--- src/rtl/pong_text_writer.sv ---
// Writes the 16-char pong status line "Score:DD Ball:B " into the text tile RAM.
// Ports: clk, reset (async active-low), update/dig0/dig1/ball in,
//        wr_en/wr_ready/wr_addr/wr_data tile-RAM write port, busy/done status.
module pong_text_writer #(
    parameter int ROW  = 0,
    parameter int COL0 = 0
) (
    input  logic        clk,
    input  logic        reset,
    input  logic        update,
    input  logic [3:0]  dig0,
    input  logic [3:0]  dig1,
    input  logic [1:0]  ball,
    output logic        wr_en,
    input  logic        wr_ready,
    output logic [11:0] wr_addr,
    output logic [6:0]  wr_data,
    output logic        busy,
    output logic        done
);

    typedef enum logic [1:0] {
        S_IDLE,
        S_WRITE,
        S_DONE
    } state_t;

    localparam logic [4:0] ROW_F    = 5'(ROW);
    localparam logic [6:0] COL_BASE = 7'(COL0);

    state_t     state, state_n;
    logic [3:0] index, index_n;
    logic       pending, pending_n;
    logic       boot, boot_n;
    logic       load;
    logic [3:0] cap_d1, cap_d0;
    logic [1:0] cap_ball;
    logic [6:0] ch;
    logic [6:0] col;

    function automatic logic [6:0] digit(input logic [3:0] v);
        return (v > 4'd9) ? 7'h3F : (7'h30 + {3'b000, v});
    endfunction

    always_ff @(posedge clk or negedge reset) begin
        if (!reset) begin
            state    <= S_IDLE;
            index    <= 4'd0;
            pending  <= 1'b1;
            boot     <= 1'b1;
            cap_d1   <= 4'd0;
            cap_d0   <= 4'd0;
            cap_ball <= 2'd0;
        end else begin
            state   <= state_n;
            index   <= index_n;
            pending <= pending_n;
            boot    <= boot_n;
            if (load) begin
                cap_d1   <= dig1;
                cap_d0   <= dig0;
                cap_ball <= ball;
            end
        end
    end

    // The first pass after reset keeps the zeroed capture registers
    // unless a real update arrives in that same cycle.
    always_comb begin
        state_n   = state;
        index_n   = index;
        pending_n = pending;
        boot_n    = boot;
        load      = 1'b0;
        unique case (state)
            S_IDLE: begin
                if (update || pending) begin
                    state_n   = S_WRITE;
                    index_n   = 4'd0;
                    pending_n = 1'b0;
                    boot_n    = 1'b0;
                    load      = update || !boot;
                end
            end
            S_WRITE: begin
                if (update) pending_n = 1'b1;
                if (wr_ready) begin
                    if (index == 4'd15) state_n = S_DONE;
                    else index_n = index + 4'd1;
                end
            end
            S_DONE: begin
                if (update) pending_n = 1'b1;
                state_n = S_IDLE;
            end
            default: state_n = S_IDLE;
        endcase
    end

    always_comb begin
        ch = 7'h20;
        unique case (index)
            4'd0:  ch = 7'h53;
            4'd1:  ch = 7'h63;
            4'd2:  ch = 7'h6F;
            4'd3:  ch = 7'h72;
            4'd4:  ch = 7'h65;
            4'd5:  ch = 7'h3A;
            4'd6:  ch = digit(cap_d1);
            4'd7:  ch = digit(cap_d0);
            4'd8:  ch = 7'h20;
            4'd9:  ch = 7'h42;
            4'd10: ch = 7'h61;
            4'd11: ch = 7'h6C;
            4'd12: ch = 7'h6C;
            4'd13: ch = 7'h3A;
            4'd14: ch = 7'h30 + {5'b00000, cap_ball};
            4'd15: ch = 7'h20;
        endcase
    end

    assign col     = COL_BASE + {3'b000, index};
    assign wr_en   = (state == S_WRITE);
    assign busy    = (state != S_IDLE);
    assign done    = (state == S_DONE);
    assign wr_addr = wr_en ? {ROW_F, col} : 12'd0;
    assign wr_data = wr_en ? ch : 7'd0;

endmodule
--- config.mk ---
export PLATFORM = asap7
export DESIGN_NAME = pong_text_writer
export DESIGN_NICKNAME = d
export VERILOG_FILES = /design/src/rtl/pong_text_writer.sv
export SDC_FILE = /design/constraint.sdc
export NUM_CORES = 1
export LEC_CHECK = 0
export BUFFER_PORTS_ARGS = -buffer_cell BUFx2_ASAP7_75t_R
export CORE_ASPECT_RATIO = 1.75
export CORE_MARGIN = 1.2
export CORE_UTILIZATION = 45
export CORNER = TC
export DETAILED_ROUTE_END_ITERATION = 10
export GPL_ROUTABILITY_DRIVEN = 0
export HOLD_SLACK_MARGIN = 15.0
export PLACE_DENSITY = 0.72
export REMOVE_ABC_BUFFERS = 1
export SYNTH_ARGS = -nofsm -noshare
export SYNTH_HDL_FRONTEND = slang
export SYNTH_SLANG_ARGS = --single-unit
export TNS_END_PERCENT = 10
--- constraint.sdc ---
# times in ps, capacitances in fF
create_clock -name clk -period 220 [get_ports clk]
set_clock_uncertainty 15 [all_clocks]
set_input_delay 11 -clock clk [delete_from_list [all_inputs] [get_ports clk]]
set_output_delay 11 -clock clk [all_outputs]
set_load 0.5 [all_outputs]
======== Word-level counts from Yosys, hierarchy flattened ========
Cells that the tools add are included.
operators by class
  add/subtract/negate cells ............... 4
  order comparisons ....................... 2
  equality and inequality tests ........... 22
  mux-type cells .......................... 18
  reductions and logical operators ........ 16
operators by type and width
  operator                                                                  count
  7-bit one-hot mux with 13 select lines                                    1
  4-bit == test (second input constant)                                     8
  7-bit 2-to-1 mux                                                          3
  4-bit by 3-bit == test with 1-bit output (second input constant)          4
  4-bit 2-to-1 mux                                                          4
  6-bit by 4-bit adder with 7-bit output (first input constant)             2
  4-bit by 2-bit == test with 1-bit output (second input constant)          2
  4-bit > comparator (second input constant)                                2
  4-bit one-hot mux with 2 select lines                                     1
  2-bit OR reduction                                                        4
  6-bit by 2-bit adder with 7-bit output (first input constant)             1
  2-bit 2-to-1 mux                                                          3
  2-bit by 1-bit inequality test with 1-bit output (second input constant)  3
  3-bit AND reduction                                                       2
  2-bit nonzero test                                                        3
  4-bit by 1-bit adder with 4-bit output (second input constant)            1
  4-bit by 1-bit == test with 1-bit output (second input constant)          1
  4-bit zero test                                                           1
  1-bit 2-to-1 mux                                                          4
  2-bit inequality test (second input constant)                             2
  2-bit one-hot mux with 2 select lines                                     1
  4-bit AND reduction                                                       1
  2-bit by 1-bit == test with 1-bit output (second input constant)          1
  2-bit == test (second input constant)                                     1
  5 further kinds                                                           6
storage, ports and cells
  register bits after elaboration ......... 18
  input bits .............................. 14
  logic and storage cells ................. 69

======== Depth between registers and ports, before layout ========
Gate-level depths: netlist (run 1).
  depth after elaboration ................. 4
  mapped depth ............................ 5

======== Least setup slack after synthesis (run 1) ========
No wires, ideal clock.
  kind .................................... register -> output
  from .................................... register index[0]
  to ...................................... output port wr_data[1]
  arrival time ............................ 206.1 ps
  data required time ...................... 194.0 ps
  setup slack ............................. -12.1 ps
  cell stages (with the launch flop) ...... 5
  buffers on the path ..................... 0
  cells stage by stage .................... DFFASRHQNx1 > OR3x1 > OR3x2 > OA222x2 > AOI211x1
on the way
  word-level cells in the longest chain between the ends .. 4
  elaborated cells between the ends (all ways) .. 21
  classes of those cells .................. eq/ne (15); mux (2); reduce/logical (4)
ends and longest elaborated chain
  item                                                                              line  RTL
  start, declared                                                                   32    logic [3:0] index, index_n;
  start signal, assigned                                                            56    index <= index_n;
  4-bit == test / 4-bit by 3-bit == test with 1-bit output (equally long branches)  102   unique case (index)
  2-bit OR reduction (no line)                                                      --
  7-bit one-hot mux with 13 select lines *                                          102
  7-bit 2-to-1 mux *                                                                127   assign wr_data = wr_en ? ch : 7'd0;
  end, declared                                                                     17    output logic [6:0] wr_data,
Mark *: on every way between the ends. The rest lies on a longest branch, timed or not.

======== Worst setup path in the final report (run 1) ========
  from .................................... register index[0]
  to ...................................... output port wr_data[2]
The elaborated chain is that of the path after synthesis.

==> flow_summary.toml, run 1 <==
[power]
clock_power_share_pct = 10.5
leakage_nw = 23.63
power.combinational.fraction_pct = 63.8
cellInternalPower_w = 0.0003660
switchingPower_w = 0.0002103
power.density_nw_per_um2 = 19480
max-vdd-ir-drop_v = 0.007079
register_share_of_total_power_pct = 25.7
sw_share_pct = 36.49
p_total_w = 0.0005764

[route]
post-route-drc-count = 0
routed_wire_length_per_instance_um = 1.543
vias_per_cell = 5.644
antenna_violating_nets_post_route = 0
drt_pre_antenna_iters = 4
drt_iter0_drc = 40
wirelength_um = 503
dr_total_vias = 1840

[yosys]
yosysTopAreaCellShare_pct = 35.35
synth.lib_cells_used.distinct = 31
yosysMostFrequentCell = "INVx1_ASAP7_75t_R"
avgSynthCellArea_um2 = 0.1237
synth_sequential_area_ratio_pct = 35.35
synthesis.area_um2 = 19.30
async_flop_share_pct = 100.0
predominant_post_synthesis_flop_cell = "DFFASRHQNx1_ASAP7_75t_R"
yosys_register_bits = 18
synth-warning-count = 1
synth.largest_area_cell = "DFFASRHQNx1_ASAP7_75t_R"
netlist_instances = 156
synthTopCellsByCount = "INVx1_ASAP7_75t_R, AND3x1_ASAP7_75t_R, DFFASRHQNx1_ASAP7_75t_R"
top_area_cells_in_the_synthesized_netlist = "DFFASRHQNx1_ASAP7_75t_R, AND3x1_ASAP7_75t_R, AO21x1_ASAP7_75t_R, OA21x2_ASAP7_75t_R, BUFx2_ASAP7_75t_R"

[placement]
worst_slack_after_detailed_placement_ps = -29.22
place_area_um2 = 25.44
dp_wirelength_um = 361
placement.io_buffers = 27

[floorplanning]
io_pins = 36
die_height_um = 11.06
placeableCoreArea_um2 = 40.68
die_width_um = 7.351
floorplan.initialDensity_pct = 47.46
num_rows = 31
full_die_area_um2 = 81.33

[critical_path]
critical_path.startpoint_type = "flip-flop"
cp_slowest_stage_delay_ps = 79
crit_end_category = "output port"
timing.critical_path.fanout_max = 10
timing.critical_path.required_ps = 194
crit_top_cell = "OA31x2_ASAP7_75t_R"
worstPathCellList = "BUFx3 -> AND2x2 -> OA31x2 -> OA21x2 -> OA31x2 -> BUFx2"
regToRegSetupSlack_ps = -29
setup.worst_path.start = "index[0]$_DFFE_PN0P_"
crit_arrival_ps = 279
critical_path_class = "reg -> out"
r2r-end = "index[1]$_DFFE_PN0P_"
reg2reg_from = "index[0]$_DFFE_PN0P_"
r2r_cells = 5
critical_path.slowest_cell = "DFFASRHQNx1_ASAP7_75t_R"
cp.buffers_inverters = 2
timing.critical_path.max_delay_family = "flip-flops"

[global_route]
grt.overflow.total = 0
global_route_wire_length_before_repair_um = 820
grt_pass1_vias = 1856
grt_max_degree = 19
track_usage_pct = 7.835
m4_usage_pct = 1.708
groute.layer.m2.usage_pct = 13.69
use_m3_pct = 19.45
layer_with_the_highest_usage_after_global_routing = "M3"

[cts]
clock_tree.buffer_depth = 2
cts-htree-levels = 1
worst_skew_pair.late_latency_ps = 46
clkTransAtPathRegs_ps = 32
tritoncts.num_buffers = 3
cts-root-buf = "BUFx2_ASAP7_75t_R"
tritoncts = "built"
cts_num_sinks = 18

[outcome]
run_status = "complete, but fails checks"
failed_checks = "setup timing"

[worst_hold_path]
hold_class = "in -> async"

[layout]
postLayoutCoreUtil_pct = 72.72
layout.filler_cells = 211
layout-area-overhead-vs-synth_pct = 53.25
drive_above_1_share_pct = 53.79
nNetsFinal = 279
num_antenna_cells = 0
finish.instance_area_um2 = 29.58

[sta]
post-route-period-util_pct = 138.5
clock.fmax_mhz = 3282
final-hold-violation-count = 0
worst_slack_ps = -84.69
tightestPinTransition_ps = 79.79
final_period_minus_worst_setup_slack_ps = 304.7
finalSetupViolCount = 30
grt_setup_unrepaired = "yes"
worst_slew_margin_rel_pct = 75.07
drv_slew = 0

[job]
drv_cap = 0
[cell type report]
type | instances | area, um2 | share of cell area [%]
Multi-Input combinational cell | 97 | 10.35 | 34.99
Timing Repair Buffer | 96 | 7.932 | 26.81
Sequential cell | 18 | 6.823 | 23.07
Tap cell | 62 | 1.808 | 6.111
Inverter | 23 | 1.137 | 3.844
Tie cell | 26 | 1.137 | 3.844
Clock buffer | 4 | 0.3937 | 1.331
[routing by layer]
metal  wire length [um]  up-vias
M1                    -      717
M2                  146      980
M3                  303      121
M4                   38       22
M5                   15        0
M6                    0        0
M7                    0        -
[sequential cells by signal (all words and copies together) (netlist names)]
signal / count
cap_d0: 4
cap_d1: 4
index: 4
cap_ball: 2
state: 2
boot: 1
pending: 1
[worst max-delay path by stage]
stage                           end  slack [ps]  cells past startpoint
2_1_floorplan  index[1]$_DFFE_PN0P_         -50                      4
3_3_place_gp             wr_data[2]         -25                      6
3_5_place_dp             wr_data[2]         -29                      6
4_1_cts                  wr_data[2]         -83                      6
5_1_grt                  wr_data[2]         -93                      6
6_report                 wr_data[2]         -85                      6
[per-stage QoR]
step,instances,setup TNS (ps),hold WS [ps]
global placement,281,-122.3,7.993
CTS,326,-755.5,15.00
global route,326,-1027,15.96
floorplan,164,-531.3,-30.67
finish,326,-824.2,15.45
detailed placement,281,-150.8,8.748
[what timing repair did]
item / 4_1_cts / 5_1_grt
hold buffers: 39 / 0
resized for setup: 9 / 10
endpoints found under the hold margin: 35 / 0
setup endpoints to repair: 28 / 30
pin swaps: 5 / 3
cloned: 0 / 0
setup buffers: 2 / 0
[placed cells by master (no fill, tap or decap), types with 2 or more instances in the layout]
| cell | instances |
|---|---|
| OR5x1_ASAP7_75t_R | 2 |
| BUFx2_ASAP7_75t_R | 65 |
| OA21x2_ASAP7_75t_R | 14 |
| AND3x1_ASAP7_75t_R | 19 |
| AND2x4_ASAP7_75t_R | 2 |
| NAND2x1_ASAP7_75t_R | 2 |
| NOR2x1_ASAP7_75t_R | 5 |
| OR4x1_ASAP7_75t_R | 3 |
| OA211x2_ASAP7_75t_R | 3 |
| OAI21x1_ASAP7_75t_R | 2 |
| TIELOx1_ASAP7_75t_R | 8 |
| INVx1_ASAP7_75t_R | 19 |
| DFFASRHQNx1_ASAP7_75t_R | 18 |
| OA31x2_ASAP7_75t_R | 3 |
| TIEHIx1_ASAP7_75t_R | 18 |
| AND2x2_ASAP7_75t_R | 9 |
| OR3x1_ASAP7_75t_R | 3 |
| AO21x1_ASAP7_75t_R | 17 |
| BUFx3_ASAP7_75t_R | 28 |
| INVx2_ASAP7_75t_R | 2 |
| BUFx6f_ASAP7_75t_R | 4 |
[kinds of logic after synthesis]
family	synth area share, %
AOI/OAI and AO/OA	27.27
xor gates and xnor gates	0.8308
buffers and inverters	12.16
DFF	35.35
other	0.4532
and+or+nand+nor	23.94
[worst reg2reg max path: cells and delay by family, from the launching register on]
family,cells,stage delay (ps)
simple gates,3,83
flops,1,79
compound gates,1,38
buf+inv,1,30
[power by group through the flow]
| stage | Sequential [W] | Combinational, W | Clock, W |
|---|---|---|---|
| CTS | 0.000148 | 0.000360 | 0.0000597 |
| detailed placement | 0.000152 | 0.000332 | 0 |
| floorplan | 0.000170 | 0.000193 | 0 |
| global route | 0.000151 | 0.000383 | 0.0000640 |
| finish | 0.000148 | 0.000367 | 0.0000607 |
| global placement | 0.000151 | 0.000328 | 0 |
(Power assumes the default switching activity.)
==> run 2, diff against run 1 <==
--- a/config.mk
+++ b/config.mk
@@ -5,15 +5,15 @@
 export SDC_FILE = /design/constraint.sdc
 export NUM_CORES = 1
 export LEC_CHECK = 0
-export BUFFER_PORTS_ARGS = -buffer_cell BUFx2_ASAP7_75t_R
 export CORE_ASPECT_RATIO = 1.75
 export CORE_MARGIN = 1.2
 export CORE_UTILIZATION = 45
 export CORNER = TC
 export DETAILED_ROUTE_END_ITERATION = 10
+export DONT_BUFFER_PORTS = 1
 export GPL_ROUTABILITY_DRIVEN = 0
 export HOLD_SLACK_MARGIN = 15.0
-export PLACE_DENSITY = 0.72
+export PLACE_DENSITY = 0.64
 export REMOVE_ABC_BUFFERS = 1
 export SYNTH_ARGS = -nofsm -noshare
 export SYNTH_HDL_FRONTEND = slang
==> run 2 against run 1 <==
The run still ends with setup timing unresolved. Critical path depth shrank 2. Worst setup slack gained 20 ps. Cell count shrank 6.7%. Global-route usage shrank 0.84 points. Sequential share of layout area grew 1.5 points. Flip-flop and latch count is the same. Power shrank 11%. Clock power shrank 2%. Largest power group unchanged. Highest routed layer unchanged.
==> flow_summary.toml, run 2 (synthesized netlist as in run 1, its figures left out) <==
[placement]
dp_wirelength_um = 323.1
worst_slack_after_detailed_placement_ps = -8.970
place_area_um2 = 22.86
placement.io_buffers = 0

[global_route]
layer_with_the_highest_usage_after_global_routing = "M3"
grt_max_degree = 19
grt_pass1_vias = 1644
global_route_wire_length_before_repair_um = 732
grt.overflow.total = 0
use_m3_pct = 16.10
groute.layer.m2.usage_pct = 13.12
track_usage_pct = 6.998
m4_usage_pct = 2.028

[layout]
nNetsFinal = 257
num_antenna_cells = 0
largest_registers = "cap_d0 (4), cap_d1 (4), index (4)"
layout-area-overhead-vs-synth_pct = 43.73
drive_above_1_share_pct = 49.17
finish.instance_area_um2 = 27.75
most-common-layout-cells = "BUFx2_ASAP7_75t_R, INVx1_ASAP7_75t_R, AND3x1_ASAP7_75t_R, DFFASRHQNx1_ASAP7_75t_R, TIEHIx1_ASAP7_75t_R"
layout_commonest_cell = "BUFx2_ASAP7_75t_R"

[floorplanning]
num_rows = 31
die_height_um = 11.06
floorplan.initialDensity_pct = 47.46
die_width_um = 7.351
io_pins = 36
full_die_area_um2 = 81.33
placeableCoreArea_um2 = 40.68

[route]
vias_per_cell = 5.497
m3_length_um = 257
routed_wire_length_per_instance_um = 1.493
antenna_violating_nets_post_route = 0
post-route-drc-count = 0
dr_total_vias = 1671
drt_pre_antenna_iters = 3
wirelength_um = 454
m2_length_um = 147
drt_iter0_drc = 43
routed-wl-m4_um = 36

[sta]
final-hold-violation-count = 0
clock.fmax_mhz = 3508
finalSetupViolCount = 16
worst_slack_ps = -65.06
post-route-period-util_pct = 129.6
drv_slew = 0
worst_slew_margin_rel_pct = 75.59
tightestPinTransition_ps = 78.10
grt_setup_unrepaired = "yes"
final_period_minus_worst_setup_slack_ps = 285.1

[cts]
clkTransAtPathRegs_ps = 33
tritoncts.num_buffers = 3
tritoncts = "built"
clock_tree.buffer_depth = 2
cts_num_sinks = 18
cts-root-buf = "BUFx2_ASAP7_75t_R"
cts-htree-levels = 1
worst_skew_pair.late_latency_ps = 46
cts_setup_buffers = 0

[critical_path]
crit_arrival_ps = 259
critical_path.startpoint_type = "flip-flop"
critical_path_class = "reg -> out"
timing.critical_path.fanout_max = 5
timing.critical_path.required_ps = 194
crit_end_category = "output port"

[power]
power.density_nw_per_um2 = 18580
max-vdd-ir-drop_v = 0.006805
leakage_nw = 21.18

[worst_hold_path]
hold_class = "in -> async"

[job]
drv_cap = 0

[outcome]
failed_checks = "setup timing"
run_status = "complete, but fails checks"
## run 2: path summary, 6_finish.rpt
path	from	end	slack, ps	cells after the start
worst max-delay path	index[0]$_DFFE_PN0P_	wr_data[2]	-65	4
worst min-delay path	reset	index[2]$_DFFE_PN0P_	15	5
worst max register to register	index[0]$_DFFE_PN0P_	state[1]$_DFFE_PN0P_	-8	4
worst min register to register	boot$_DFFE_PN1P_	boot$_DFFE_PN1P_	44	1
max in group asynchronous	reset	boot$_DFFE_PN1P_	127	5
min in group clk	wr_ready	index[0]$_DFFE_PN0P_	18	6
## run 2: final cells by class
type	instances	area, um2
Clock buffer	4	0.3937
Tap cell	62	1.808
Sequential cell	18	6.823
Timing Repair Buffer	74	6.167
Inverter	23	1.123
Multi-Input combinational cell	97	10.29
Fill cell	221	12.93
Tie cell	26	1.137
## run 2: timing repair
item	CTS	global route
endpoints found under the hold margin	36	0
resized for setup	8	8
gates cloned	0	0
pin swaps	4	7
endpoints found under the setup margin	17	29
hold buffers	53	0
## run 2: routing by layer
metal | vias to the layer above | share of wire [%]
M7 | - | 0
M6 | 0 | 0
M5 | 0 | 2.9
M4 | 18 | 7.9
M3 | 83 | 57
M2 | 897 | 32
M1 | 673 | -
## run 2: power by group
part / switching [W] / internal, W / total, W
logic: 0.000131 / 0.000173 / 0.000305
registers: 0.0000294 / 0.000122 / 0.000152
clock network: 0.0000301 / 0.0000293 / 0.0000593
total: 0.000191 / 0.000325 / 0.000515
## run 2: critical path, stage by stage, from the launching register on
cell	delay (ps)
DFFASRHQNx1_ASAP7_75t_R	82
OR3x1_ASAP7_75t_R	39
OR3x2_ASAP7_75t_R	42
AOI21x1_ASAP7_75t_R	18
OA31x2_ASAP7_75t_R	32
## run 2: per-stage QoR
stage                     TNS (ps)  hold WS [ps]  instances  util, %  power (W)
after floorplan             -531.3        -30.67        164        -  0.0003626
after global placement      -27.71        -28.45        247    56.20  0.0004268
after detailed placement    -32.28        -28.64        247    56.20  0.0004295
after CTS                   -452.1         15.64        304    67.31  0.0005101
after global routing        -609.6         18.47        304    68.21  0.0005355
final                       -449.8         15.18        304    68.21  0.0005155
